<file path="config.mk">
export PLATFORM = ihp-sg13g2
export DESIGN_NAME = sw_enable_pulse_flat
export DESIGN_NICKNAME = d
export VERILOG_FILES = /design/src/rtl/sw_enable_pulse_if.sv /design/src/rtl/sw_enable_pulse.sv /design/src/flat_wrapper.sv
export SDC_FILE = /design/constraint.sdc
export NUM_CORES = 1
export LEC_CHECK = 0
export ABC_CLOCK_PERIOD_IN_PS = 1700
export BUFFER_PORTS_ARGS = -buffer_cell sg13g2_buf_4
export CORE_AREA = 30 30 93 96
export DETAILED_ROUTE_END_ITERATION = 10
export DIE_AREA = 0 0 123 126
export GPL_ROUTABILITY_DRIVEN = 1
export GPL_TIMING_DRIVEN = 0
export PLACE_DENSITY = 0.68
export SLEW_MARGIN = 20
export SYNTH_ARGS = -nofsm -noshare
export SYNTH_HDL_FRONTEND = slang
export SYNTH_SLANG_ARGS = --single-unit
</file>
<file path="constraint.sdc">
create_clock -name CLK -period 1.7 [get_ports CLK]
set_clock_uncertainty 0.15 [all_clocks]
set_input_delay 0.17 -clock CLK [delete_from_list [all_inputs] [get_ports CLK]]
set_output_delay 0.17 -clock CLK [all_outputs]
set_load 0.02 [all_outputs]
</file>
<file path="src/rtl/sw_enable_pulse_if.sv">
// Pushbutton conditioner signal bundle.
// Raw button in, debounced strobes/level out.
interface sw_enable_pulse_if;
  logic SW_IN;
  logic SW_T_EN;
  logic SW_LEVEL;
  logic SW_LONG;

  modport master (
    output SW_IN,
    input  SW_T_EN,
    input  SW_LEVEL,
    input  SW_LONG
  );

  modport slave (
    input  SW_IN,
    output SW_T_EN,
    output SW_LEVEL,
    output SW_LONG
  );
endinterface

</file>
<file path="src/rtl/sw_enable_pulse.sv">
// Pushbutton conditioner: sync, debounce,
// one-shot press strobe, level, long-press strobe.
module sw_enable_pulse #(
  parameter int DEB_CYCLES  = 4,
  parameter int LONG_CYCLES = 1000,
  parameter bit ACTIVE_LOW  = 1'b0
) (
  input logic           CLK,
  input logic           RESET,
  sw_enable_pulse_if.slave sw
);

  localparam int DW = $clog2(DEB_CYCLES + 1);
  localparam int HW = $clog2(LONG_CYCLES + 1);

  localparam logic [DW-1:0] DEB_LAST =
    DW'(DEB_CYCLES - 1);
  localparam logic [HW-1:0] HOLD_LAST =
    HW'(LONG_CYCLES - 1);
  localparam logic [HW-1:0] HOLD_SAT =
    HW'(LONG_CYCLES);

  typedef enum logic [1:0] {
    IDLE,
    DEB_PRESS,
    HELD,
    DEB_REL
  } state_t;

  logic          q1;
  logic          q2;
  logic          s_sw;
  state_t        state;
  state_t        state_nxt;
  logic [DW-1:0] deb_cnt;
  logic [DW-1:0] deb_nxt;
  logic [HW-1:0] hold_cnt;
  logic [HW-1:0] hold_nxt;
  logic          t_en_q;
  logic          t_en_nxt;
  logic          long_q;
  logic          long_nxt;
  logic          level_q;
  logic          level_nxt;

  // Two-flop synchroniser; polarity fixed up front
  always_ff @(posedge CLK) begin
    if (RESET) begin
      q1 <= 1'b0;
      q2 <= 1'b0;
    end else begin
      q1 <= sw.SW_IN ^ ACTIVE_LOW;
      q2 <= q1;
    end
  end

  assign s_sw = q2;

  // Debounce FSM: next state, counters, strobes
  always_comb begin
    state_nxt = state;
    deb_nxt   = deb_cnt;
    hold_nxt  = hold_cnt;
    t_en_nxt  = 1'b0;
    long_nxt  = 1'b0;
    unique case (state)
      IDLE: begin
        if (s_sw) begin
          state_nxt = DEB_PRESS;
          deb_nxt   = '0;
        end
      end
      DEB_PRESS: begin
        if (!s_sw) begin
          state_nxt = IDLE;
        end else if (deb_cnt == DEB_LAST) begin
          state_nxt = HELD;
          hold_nxt  = '0;
          t_en_nxt  = 1'b1;
        end else begin
          deb_nxt = deb_cnt + DW'(1);
        end
      end
      HELD: begin
        if (!s_sw) begin
          state_nxt = DEB_REL;
          deb_nxt   = '0;
        end else if (hold_cnt == HOLD_LAST) begin
          long_nxt = 1'b1;
          hold_nxt = HOLD_SAT;
        end else if (hold_cnt < HOLD_LAST) begin
          hold_nxt = hold_cnt + HW'(1);
        end
      end
      DEB_REL: begin
        // a bounce back to pressed keeps the
        // press alive and its hold time frozen
        if (s_sw) begin
          state_nxt = HELD;
        end else if (deb_cnt == DEB_LAST) begin
          state_nxt = IDLE;
        end else begin
          deb_nxt = deb_cnt + DW'(1);
        end
      end
      default: begin
        state_nxt = IDLE;
      end
    endcase
    level_nxt = (state_nxt == HELD) ||
                (state_nxt == DEB_REL);
  end

  // State, counters and registered outputs
  always_ff @(posedge CLK) begin
    if (RESET) begin
      state    <= IDLE;
      deb_cnt  <= '0;
      hold_cnt <= '0;
      t_en_q   <= 1'b0;
      long_q   <= 1'b0;
      level_q  <= 1'b0;
    end else begin
      state    <= state_nxt;
      deb_cnt  <= deb_nxt;
      hold_cnt <= hold_nxt;
      t_en_q   <= t_en_nxt;
      long_q   <= long_nxt;
      level_q  <= level_nxt;
    end
  end

  assign sw.SW_T_EN  = t_en_q;
  assign sw.SW_LONG  = long_q;
  assign sw.SW_LEVEL = level_q;

  // the two strobes come from exclusive states
  a_excl: assert property (
    @(posedge CLK) !(t_en_q && long_q)
  );

  // level tracks the pressed-side states
  a_level: assert property (
    @(posedge CLK) level_q ==
      ((state == HELD) || (state == DEB_REL))
  );

endmodule
</file>
<file path="src/flat_wrapper.sv">
// flat-port wrapper written by rule: the top's interface ports become plain ports
module sw_enable_pulse_flat 
#(
  parameter int DEB_CYCLES  = 4,
  parameter int LONG_CYCLES = 1000,
  parameter bit ACTIVE_LOW  = 1'b0
)
  (CLK, RESET, sw_SW_IN, sw_SW_T_EN, sw_SW_LEVEL, sw_SW_LONG);
  sw_enable_pulse_if sw_i ();
  input logic CLK;
  input logic RESET;
  input wire logic [$bits(sw_i.SW_IN)-1:0] sw_SW_IN;
  output wire logic [$bits(sw_i.SW_T_EN)-1:0] sw_SW_T_EN;
  output wire logic [$bits(sw_i.SW_LEVEL)-1:0] sw_SW_LEVEL;
  output wire logic [$bits(sw_i.SW_LONG)-1:0] sw_SW_LONG;
  assign sw_i.SW_IN = sw_SW_IN;
  assign sw_SW_T_EN = sw_i.SW_T_EN;
  assign sw_SW_LEVEL = sw_i.SW_LEVEL;
  assign sw_SW_LONG = sw_i.SW_LONG;
  sw_enable_pulse #(.DEB_CYCLES(DEB_CYCLES), .LONG_CYCLES(LONG_CYCLES), .ACTIVE_LOW(ACTIVE_LOW)) u_core (.CLK(CLK), .RESET(RESET), .sw(sw_i));
endmodule
</file>
After elaboration in Yosys (flattened, before gate mapping)
Index checks and enable logic that the tools add are counted.

Flip-flop bits (word level): 20. Output and inout port bits: 3. Logic and storage cells: 56.

$add $sub $neg: 2. Magnitude comparators: 1. Equal/unequal tests: 14. Mux-type cells: 21. Bitwise gates (word level): 3. Reductions and logical operators: 7.

Operators by type and width (number): 10-bit two-way mux (5); 10-bit one-hot mux with 2 select lines (1); 3-bit two-way mux (5); 2-bit two-way mux (6); 3-bit one-hot mux with 4 select lines (1); 10-bit by 1-bit adder with 10-bit output, second input constant (1); 10-bit == test, second input constant (1); 10-bit less-than comparator, second input constant (1); 2-bit == test, second input constant (4); 2-bit by 1-bit != test with 1-bit output, second input constant (4); 2-bit one-hot mux with 4 select lines (1); 3-bit OR reduction (2); 5-bit AND reduction (1); 2-bit != test, second input constant (2); 4-bit AND reduction (1); 3-bit by 1-bit adder with 3-bit output, second input constant (1); 3-bit by 2-bit == test with 1-bit output, second input constant (1); 3-bit by 1-bit != test with 1-bit output, second input constant (1); 1-bit NOT (3); 2-bit by 1-bit == test with 1-bit output, second input constant (1); 2-bit logical NOT (1); 1-bit two-way mux (2); 2-bit nonzero test (1); 1-bit logical OR (1).

Longest topological paths before layout
Gate-level depths: netlist (run 1).

Word-level depth: 6. Mapped depth: 5.

Worst setup path before layout (run 1)
Ideal clock, no wire load.

Kind: reg-to-reg. Start point: register u_core.sw.SW_LEVEL (netlist name). End point: register u_core.hold_cnt[7]. Library setup time: 0.122 ns. Arrival: 0.966 ns. Setup slack: 0.462 ns. Cell stages (with the launch flop): 5. Path through: dfrbpq_1 nand3b_1 or2_2 nor4_2 mux2_1.

RTL lines: end signal, assigned (RTL line sw_enable_pulse.sv:126) `hold_cnt <= hold_nxt;`; end, declared (RTL line sw_enable_pulse.sv:37) `logic [HW-1:0] hold_cnt;`.

Worst setup path after layout (run 1)
Start point: register u_core.deb_cnt[0]. End point: register u_core.hold_cnt[5].

Longest elaborated chain between the ends: 3.

Ends and longest elaborated chain: start, declared (RTL line sw_enable_pulse.sv:35) `logic [DW-1:0] deb_cnt;`; start signal, assigned (RTL line sw_enable_pulse.sv:125) `deb_cnt <= deb_nxt;`; 3-bit by 2-bit == test with 1-bit output (RTL line sw_enable_pulse.sv:76) `end else if (deb_cnt == DEB_LAST) begin`; 2-bit by 1-bit != test with 1-bit output (no line); 5-bit AND reduction (no line).

No other way between the ends. A chain may end at the register's enable or synchronous reset.

==> results.sh, run 1 <==
export IMPL_relSlewSlack_pct=87.97
export IMPL_clk_pin_slew_ps=60
export IMPL_synth_seq_area_share_pct=51.40
export IMPL_ys_top_cells_by_count="dfrbpq_1 (19), nor3_1 (19), inv_1 (12)"
export IMPL_synth_xor_area_share_pct=0.8016
export IMPL_cts_made_buffers=5
export IMPL_drv_slew=0
export IMPL_grt_pass1_vias=799
export IMPL_rsz0062_at_grt="no"
export IMPL_ios=6
export IMPL_synthFlopType="dfrbpq_1"
export IMPL_crit_chain="nand2_1 > nor4_2 > buf_2 > buf_1 > nor3_1 > mux2_1"
export IMPL_cts_resized_gates=0
export IMPL_wirelength_um=2642
export IMPL_arrival_ps=1270
export IMPL_cp_top_family="simple AND/OR/NAND/NOR gates"
export IMPL_vias=774
export IMPL_grt_total_usage_pct=2.545
export IMPL_cp_num_buf_inv=2
export IMPL_synthesis_area_um2=1811
export IMPL_layout_drive_gt1_share_pct=11.97
export IMPL_max_slew_worst_pin_slew_ps=301.6
export IMPL_initial_core_util_pct=45.16
export IMPL_synth_compound_area_share_pct=7.214
export IMPL_synthCells=109
export IMPL_power_uw=783.9
export IMPL_drc=0
export IMPL_ys_types=24
export IMPL_critPathRequiredTime_ps=1620
export IMPL_yosysWarnings=1
export IMPL_critPathSlowestCell="dfrbpq_1"
export IMPL_fin_crit_sh_pct=79.31
export IMPL_power_density_nw_per_um2=372.8
export IMPL_setup_viol=0
export IMPL_crit_fanout=8
export IMPL_slowest_delay_ps=230
export IMPL_setup_worst_path_start_class="flip-flop"
export IMPL_cts_htree_levels=2
export IMPL_maxCapViolations=0
export IMPL_ant_nets=0
export IMPL_drt_wirelength_per_cell_um=18.61
export IMPL_clk_latency_ps=190
export IMPL_diodes=0
export IMPL_min_period_ps=1348
export IMPL_well_tap_count=0
export IMPL_gr_total_overflow=0
export IMPL_dr_pass1_iters=4
export IMPL_synth_top_area_share_pct=51.40
export IMPL_dp_hpwl_um=2022
export IMPL_cp_end_kind="flip-flop"
export IMPL_grt_max_degree=9
export IMPL_yosys_area_share_simple_pct=29.26
export IMPL_syn_avg_cell_area_um2=16.61
export IMPL_hold_viol_final=0
export IMPL_finalNetCount=146
export IMPL_chipHeight_um=126
export IMPL_core_rowCount=17
export IMPL_die_area_um2=15500
export IMPL_hold_path_class="input port to flip-flop"
export IMPL_grt_first_pass_wirelength_um=4442
export IMPL_syn2layout_area_growth_pct=16.13
export IMPL_clock_sinks=19
export IMPL_synth_comb_area_leader="simple AND/OR/NAND/NOR gates"
export IMPL_peakVddDrop_mv=2.499
export IMPL_io_buffers=5
export IMPL_core_area_um2=4010
export IMPL_status="finished, final reports clean"
export IMPL_cts_root_buf="buf_2"
export IMPL_die_w_um=123
export IMPL_tns_ps=0
export IMPL_synthTopCellsByArea="dfrbpq_1 (51%), nor3_1 (9.5%), mux2_1 (6.0%)"
export IMPL_vias_per_cell=5.451
export IMPL_cts_max_path_buffers=2
export IMPL_crit_type="flip-flop to flip-flop"
export IMPL_yosysTopAreaCell="dfrbpq_1"
export IMPL_synth_seq_cells=19
export IMPL_antenna_found_initial=0
export IMPL_drt_first_iter_violations=39
export IMPL_drv_fanout=0
export IMPL_max_freq_ghz=0.7417
export IMPL_place_gp_congestion=0.4577
export IMPL_p_leak_uw=0.1251
export IMPL_synth_mux_area_fraction_pct=6.012
export IMPL_cts_tree="built"
final cells by class:
class                      instances  area [um^2]
inverter                          12        65.32
tie                               19        137.9
timing repair buffer               9        110.7
clock buffer                       5        45.36
clock inverter                     1        5.443
sequential                        19        930.8
fill                             234         1907
buffer                             3        23.59
multi-input combinational         74        783.8
tightest hold or removal path, stage by stage:
cell,delay (ps)
buf_4,70
buf_1,90
a21oi_1,40
metrics by stage:
step	hold slack, ps	instances	util [%]	setup slack (ps)	cell area (um^2)
after CTS	57.85	142	52.44	347.8	2103
final	64.30	142	52.44	351.7	2103
after global placement	102.3	132	50.23	431.9	2014
after floorplan	96.36	127	-	462.4	1941
after detailed placement	103.5	135	50.77	370.5	2036
after global routing	61.16	142	52.44	259.5	2103
cells in the final DEF (no fill, tap or decap), drive strengths merged:
cell	netlist	routed
nor3	19	19
dfrbpq	19	19
tiehi	1	19
buf	3	16
inv	12	13
a21oi	9	9
nor2	6	6
nand2	6	6
mux2	6	6
nand3	5	5
o21ai	4	4
or3	4	4
nor4	3	3
nand3b	2	2
and2	2	2
nor2b	2	2
or2	2	2
a21o	1	1
nand2b	1	1
xor2	1	1
and4	1	1
dlygate4sd3	0	1
power by group:
part	switching [uW]	internal, uW	total, uW
sequential	1.10	603	604
combinational	14.4	8.63	23.1
clock	96.0	60.3	156
total	112	672	784
registers in the layout, summed over array words and instances (netlist names):
name,flops
u_core.hold_cnt,10
u_core.sw.SW_LEVEL,1
u_core.sw.SW_LONG,1
u_core.deb_cnt,3
u_core.q2,1
u_core.q1,1
u_core.state,1
u_core.sw.SW_T_EN,1
path summary, 6_finish.rpt:
path                startpoint                 end  slack [ps]  depth (start not counted)
max          u_core.deb_cnt[0]  u_core.hold_cnt[5]         350                          6
min                      RESET   u_core.deb_cnt[0]          60                          3
max reg2reg  u_core.deb_cnt[0]  u_core.hold_cnt[5]         350                          6
min reg2reg          u_core.q1           u_core.q2         120                          1
routing by layer:
metal	GRT usage, %	vias up	wire length [um]
Metal5	0	-	0
Metal4	0	0	44
Metal3	3.760	11	1092
Metal2	6.812	328	1504
Metal1	-	435	-
what timing repair did:
item                                   CTS  global route
hold buffers                             1             0
endpoints found under the hold margin    1             0
setup buffers                            0             0
cell families after synthesis:
family / Yosys count
compound gates: 14
xor+xnor: 1
buf+inv: 15
flops: 19
mux: 6
other cells: 1
simple gates: 53
Note: power is estimated with default switching activity, not from simulation.
==> run 2: changes to the inputs <==
--- a/config.mk
+++ b/config.mk
@@ -5,7 +5,7 @@
 export SDC_FILE = /design/constraint.sdc
 export NUM_CORES = 1
 export LEC_CHECK = 0
-export ABC_CLOCK_PERIOD_IN_PS = 1700
+export ABC_CLOCK_PERIOD_IN_PS = 1400
 export BUFFER_PORTS_ARGS = -buffer_cell sg13g2_buf_4
 export CORE_AREA = 30 30 93 96
 export DETAILED_ROUTE_END_ITERATION = 10
==> constraint.sdc (replaced) <==
create_clock -name CLK -period 1.4 [get_ports CLK]
set_clock_uncertainty 0.15 [all_clocks]
set_input_delay 0.14 -clock CLK [delete_from_list [all_inputs] [get_ports CLK]]
set_output_delay 0.14 -clock CLK [all_outputs]
set_load 0.02 [all_outputs]
==> run 2 against run 1 <==
Effect of this change: sequential share of layout area fell by 0.076 points; maximum frequency rose by 3.5%; worst setup slack got worse by 250 ps; non-clock buffer count did not move; final area rose by 0.17%; clock-buffer cell count did not move; first-iteration DRC count did not move; global-route usage did not move; largest cell class unchanged.
==> results.sh, run 2 (synthesis results as in run 1) <==
export IMPL_top_register="u_core.hold_cnt"
export IMPL_r2r_end="u_core.hold_cnt[5]"
export IMPL_peakVddDrop_mv=3.041
export IMPL_relSlewSlack_pct=87.97
export IMPL_grt_first_pass_wirelength_um=4442
export IMPL_grt_total_usage_pct=2.545
export IMPL_drv_fanout=0
export IMPL_maxCapViolations=0
export IMPL_post_cts_setup_buffers=0
export IMPL_core_area_um2=4010
export IMPL_post_dp_cell_area_um2=2036
export IMPL_chipHeight_um=126
export IMPL_p_sw_share_pct=14.28
export IMPL_dr_pass1_iters=4
export IMPL_p_leak_uw=0.1251
export IMPL_fin_util_pct=52.53
export IMPL_hold_path_class="input port to flip-flop"
export IMPL_pre_cts_slack_ps=70.48
export IMPL_setup_slack_ps=97.07
export IMPL_die_area_um2=15500
export IMPL_drt_first_iter_violations=39
export IMPL_min_period_ps=1303
export IMPL_diodes=0
export IMPL_hold_viol_final=0
export IMPL_combPwrFrac_pct=2.9
export IMPL_clk_latency_ps=190
export IMPL_vias=775
export IMPL_reg2reg_slack_ps=100
export IMPL_ios=6
export IMPL_vias_per_cell=5.458
export IMPL_layout_drive_gt1_share_pct=12.68
export IMPL_grt_pass1_vias=799
export IMPL_place_gp_congestion=0.4577
export IMPL_setup_viol=0
export IMPL_clk_pin_slew_ps=60
export IMPL_die_w_um=123
export IMPL_ant_nets=0
export IMPL_reg_largest_list="u_core.hold_cnt: 10 flops, u_core.deb_cnt: 3 flops"
export IMPL_final_cell_mix="nor3_1 (19), dfrbpq_1 (19), tiehi (19)"
export IMPL_status="finished, final reports clean"
export IMPL_fin_crit_sh_pct=93.07
export IMPL_wirelength_um=2642
export IMPL_p_switching_uw=136.0
export IMPL_clkPwrFrac_pct=20.0
export IMPL_startpoint="u_core.state[0]"
export IMPL_drc=0
export IMPL_syn2layout_area_growth_pct=16.33
export IMPL_io_buffers=5
export IMPL_power_density_nw_per_um2=452.1
export IMPL_gr_total_overflow=0
export IMPL_dp_hpwl_um=2022
export IMPL_hold_depth=3
export IMPL_tns_ps=0
export IMPL_crit_fanout=8
export IMPL_crit_type="flip-flop to flip-flop"
export IMPL_antenna_found_initial=0
export IMPL_cts_max_path_buffers=2
export IMPL_cts_tree="built"
export IMPL_well_tap_count=0
export IMPL_critPathRequiredTime_ps=1320
export IMPL_finalNetCount=146
export IMPL_drt_wirelength_per_cell_um=18.61
export IMPL_cp_end_kind="flip-flop"
export IMPL_rr_worst_depth=6
export IMPL_clock_sinks=19
export IMPL_max_freq_ghz=0.7675
export IMPL_core_rowCount=17
export IMPL_nFillCells=233
export IMPL_cts_root_buf="buf_2"
export IMPL_initial_core_util_pct=45.16
export IMPL_grt_max_degree=9
export IMPL_reg2reg_from="u_core.state[0]"
export IMPL_design_area_um2=2107
export IMPL_drv_slew=0
export IMPL_largest_reg_flops=10
export IMPL_rsz0062_at_grt="no"
export IMPL_max_slew_worst_pin_slew_ps=301.6
export IMPL_p_int_uw=816.2
export IMPL_cts_htree_levels=2
export IMPL_setup_worst_path_start_class="flip-flop"
export IMPL_cts_made_buffers=5
export IMPL_endpoint="u_core.hold_cnt[5]"
export IMPL_seqPwrFrac_pct=77.1
export IMPL_arrival_ps=1230
## run 2: changes by cell type in the layout (fill, tap and decap cells not counted)
cell     before  now
nand2_1       6    5
nand2_2       0    1
## run 2: layout make-up
type                            instances  area, um^2  share of cell area [%]
Clock inverter                          1       5.443                  0.2584
Clock buffer                            5       45.36                   2.153
Buffer                                  3       23.59                   1.120
Inverter                               12       65.32                   3.101
Multi-Input combinational cell         74       787.4                   37.38
Sequential cell                        19       930.8                   44.19
Timing Repair Buffer                    9       110.7                   5.254
Tie cell                               19       137.9                   6.546
## run 2: worst max-delay path, stage by stage (launching register included)
cell      delay (ps)
dfrbpq_1         240
nand2b_1         140
nor4_2           180
buf_2            140
buf_1            160
nor3_1            70
mux2_1           110
## run 2: power groups by stage
stage                     logic, uW  registers (uW)  clock network [uW]
after global routing           32.0             732                 217
after floorplan                17.5             746                   0
final                          28.0             734                 190
after CTS                      27.6             733                 200
after global placement         23.7             746                   0
after detailed placement       25.8             747                   0
## run 2: what timing repair did
action	CTS	global route
hold buffers	1	0
endpoints found under the hold margin	1	0
resized for setup	0	1
setup endpoints to repair	0	4
## run 2: metrics by stage
| step | instances | power (uW) | hold WS, ps |
|---|---|---|---|
| after floorplan | 127 | 763.7 | 80.13 |
| after global placement | 132 | 770.2 | 102.3 |
| after detailed placement | 135 | 772.3 | 103.5 |
| after CTS | 142 | 960.2 | 27.85 |
| after global routing | 142 | 980.7 | 31.16 |
| final | 142 | 952.3 | 34.58 |
## run 2: worst min path at each step
| stage | from | endpoint |
|---|---|---|
| final | RESET | u_core.deb_cnt[0] |
| after global routing | RESET | u_core.deb_cnt[0] |
| after CTS | RESET | u_core.deb_cnt[0] |
| after detailed placement | u_core.q1 | u_core.q2 |
| after global placement | u_core.q1 | u_core.q2 |
| after floorplan | sw_SW_IN | u_core.q1 |
## run 2: layer usage
metal	wire [um]	up-vias	track usage, %	share of wire (%)
Metal2	1505	328	6.812	57
Metal4	44	0	0	1.7
Metal5	0	-	0	0
Metal3	1091	11	3.760	41
Metal1	-	436	-	-
==> run 3: changes to the inputs <==
--- a/config.mk
+++ b/config.mk
@@ -7,12 +7,12 @@
 export LEC_CHECK = 0
 export ABC_CLOCK_PERIOD_IN_PS = 1400
 export BUFFER_PORTS_ARGS = -buffer_cell sg13g2_buf_4
-export CORE_AREA = 30 30 93 96
+export CORE_MARGIN = 30
+export CORE_UTILIZATION = 34
 export DETAILED_ROUTE_END_ITERATION = 10
-export DIE_AREA = 0 0 123 126
 export GPL_ROUTABILITY_DRIVEN = 1
 export GPL_TIMING_DRIVEN = 0
-export PLACE_DENSITY = 0.68
+export PLACE_DENSITY = 0.54
 export SLEW_MARGIN = 20
 export SYNTH_ARGS = -nofsm -noshare
 export SYNTH_HDL_FRONTEND = slang
==> run 3 against run 2 <==
Effect of this change: largest cell class unchanged; total power rose by 7.1%; sequential power rose by 0.5%; final cell count grew 1.4%; critical path depth unchanged; worst setup slack gained 14 ps; combinational power is 2% lower; clock power rose by 34%; via count is the same.
==> results.sh, run 3 (synthesis results as in run 1) <==
export IMPL_rsz0062_at_grt="no"
export IMPL_vias=775
export IMPL_antenna_found_initial=0
export IMPL_min_period_ps=1289
export IMPL_gr_total_overflow=0
export IMPL_relSlewSlack_pct=88.51
export IMPL_dr_wl_metal3_um=1240
export IMPL_grt_first_pass_wirelength_um=4536
export IMPL_setup_viol=0
export IMPL_wirelength_um=2633
export IMPL_well_tap_count=0
export IMPL_max_freq_ghz=0.7760
export IMPL_slowest_delay_ps=230
export IMPL_critPathRequiredTime_ps=1320
export IMPL_finalNetCount=148
export IMPL_clk_latency_ps=190
export IMPL_drv_fanout=0
export IMPL_clk_pin_slew_ps=40
export IMPL_drt_first_iter_violations=39
export IMPL_top_register="u_core.hold_cnt"
export IMPL_design_area_um2=2148
export IMPL_drc=0
export IMPL_core_area_um2=5206
export IMPL_drv_slew=0
export IMPL_drt_wirelength_per_cell_um=18.28
export IMPL_dp_hpwl_um=2002
export IMPL_cp_end_kind="flip-flop"
export IMPL_grt_max_degree=9
export IMPL_cts_made_buffers=5
export IMPL_wl_metal4_um=5
export IMPL_cp_num_buf_inv=2
export IMPL_core_rowCount=19
export IMPL_cp_top_family="simple AND/OR/NAND/NOR gates"
export IMPL_arrival_ps=1210
export IMPL_hold_path_class="input port to flip-flop"
export IMPL_wl_metal2_um=1387
export IMPL_clock_sinks=19
export IMPL_post_dp_cell_area_um2=2036
export IMPL_critPathSlowestCell="dfrbpq_1"
export IMPL_vias_per_cell=5.382
export IMPL_crit_type="flip-flop to flip-flop"
export IMPL_die_area_um2=17680
export IMPL_ant_nets=0
export IMPL_maxCapViolations=0
export IMPL_power_density_nw_per_um2=474.5
export IMPL_initial_core_util_pct=34.79
export IMPL_dr_pass1_iters=4
export IMPL_grt_total_usage_pct=2.342
export IMPL_layout_drive_gt1_share_pct=12.50
export IMPL_final_cells=144
export IMPL_die_w_um=133.0
export IMPL_crit_chain="nand2b_1 > nor4_2 > buf_2 > buf_1 > nor3_1 > mux2_1"
export IMPL_peakVddDrop_mv=2.730
export IMPL_hold_viol_final=0
export IMPL_syn2layout_area_growth_pct=18.64
export IMPL_final_cell_mix="nor3_1 (19), dfrbpq_1 (19), tiehi (19)"
export IMPL_io_buffers=5
export IMPL_diodes=0
export IMPL_setup_worst_path_start_class="flip-flop"
export IMPL_reg_largest_list="u_core.hold_cnt: 10 flops, u_core.deb_cnt: 3 flops"
export IMPL_largest_reg_flops=10
export IMPL_max_slew_worst_pin_slew_ps=288.2
export IMPL_place_inst=135
export IMPL_grt_pass1_vias=851
export IMPL_tns_ps=0
export IMPL_status="finished, final reports clean"
export IMPL_chipHeight_um=133.0
export IMPL_fin_crit_sh_pct=92.05
export IMPL_cts_max_path_buffers=2
export IMPL_cts_htree_levels=2
export IMPL_cts_tree="built"
export IMPL_p_leak_uw=0.1962
export IMPL_crit_fanout=8
export IMPL_ios=6
export IMPL_place_gp_congestion=0.4711
export IMPL_cts_root_buf="buf_4"
run 3: changes by cell type in the layout (fill, tap and decap cells not counted):
cell,previous run,this run
buf_1,5,7
buf_2,6,1
buf_4,5,10
run 3: timing repair:
action / 4_1_cts / 5_1_grt
endpoints found under the hold margin: 1 / 0
setup buffers: 0 / 2
resized for setup: 0 / 1
endpoints found under the setup margin: 0 / 4
hold buffers: 1 / 0
run 3: final timing paths:
| kind | startpoint | cells after the start | end | slack [ps] |
|---|---|---|---|---|
| setup / recovery | u_core.state[0] | 6 | u_core.hold_cnt[4] | 110 |
| hold / removal | RESET | 3 | u_core.deb_cnt[0] | 40 |
| setup reg to reg | u_core.state[0] | 6 | u_core.hold_cnt[4] | 110 |
| hold reg to reg | u_core.q1 | 1 | u_core.q2 | 110 |
run 3: final cells by class:
| cell class | count | area (um^2) |
|---|---|---|
| fill | 330 | 3057 |
| sequential | 19 | 930.8 |
| multi-input combinational | 74 | 787.4 |
| tie | 19 | 137.9 |
| timing repair buffer | 11 | 125.2 |
| clock buffer | 5 | 72.58 |
| inverter | 12 | 65.32 |
| buffer | 3 | 23.59 |
| clock inverter | 1 | 5.443 |
run 3: metrics by stage:
step	util, %	hold WS, ps	total power, uW	worst slack [ps]
final	41.27	35.84	1019	111.3
after global routing	41.27	48.23	1058	27.13
after CTS	40.92	36.52	1032	39.31
after detailed placement	39.11	102.8	772.3	53.59
after global placement	38.69	101.5	770.5	118.7
after floorplan	-	80.13	763.7	162.4
run 3: tightest hold or removal path, delay by kind of cell:
family | cells | cell delay [ps]
AO/OA/AOI/OAI | 1 | 40
buffers and inverters | 2 | 160
run 3: per-layer routing:
layer / global-route usage, % / up-vias / share of wire, %
Metal1: - / 444 / -
Metal2: 5.340 / 329 / 53
Metal3: 4.149 / 2 / 47
Metal4: 0 / 0 / 0.19
Metal5: 0 / - / 0
run 3: report_power, final:
group          internal [uW]  switching, uW  total [uW]
Sequential               737           1.53         738
Clock                    133            120         254
Combinational           10.5           17.0        27.5
Total                    880            139        1020
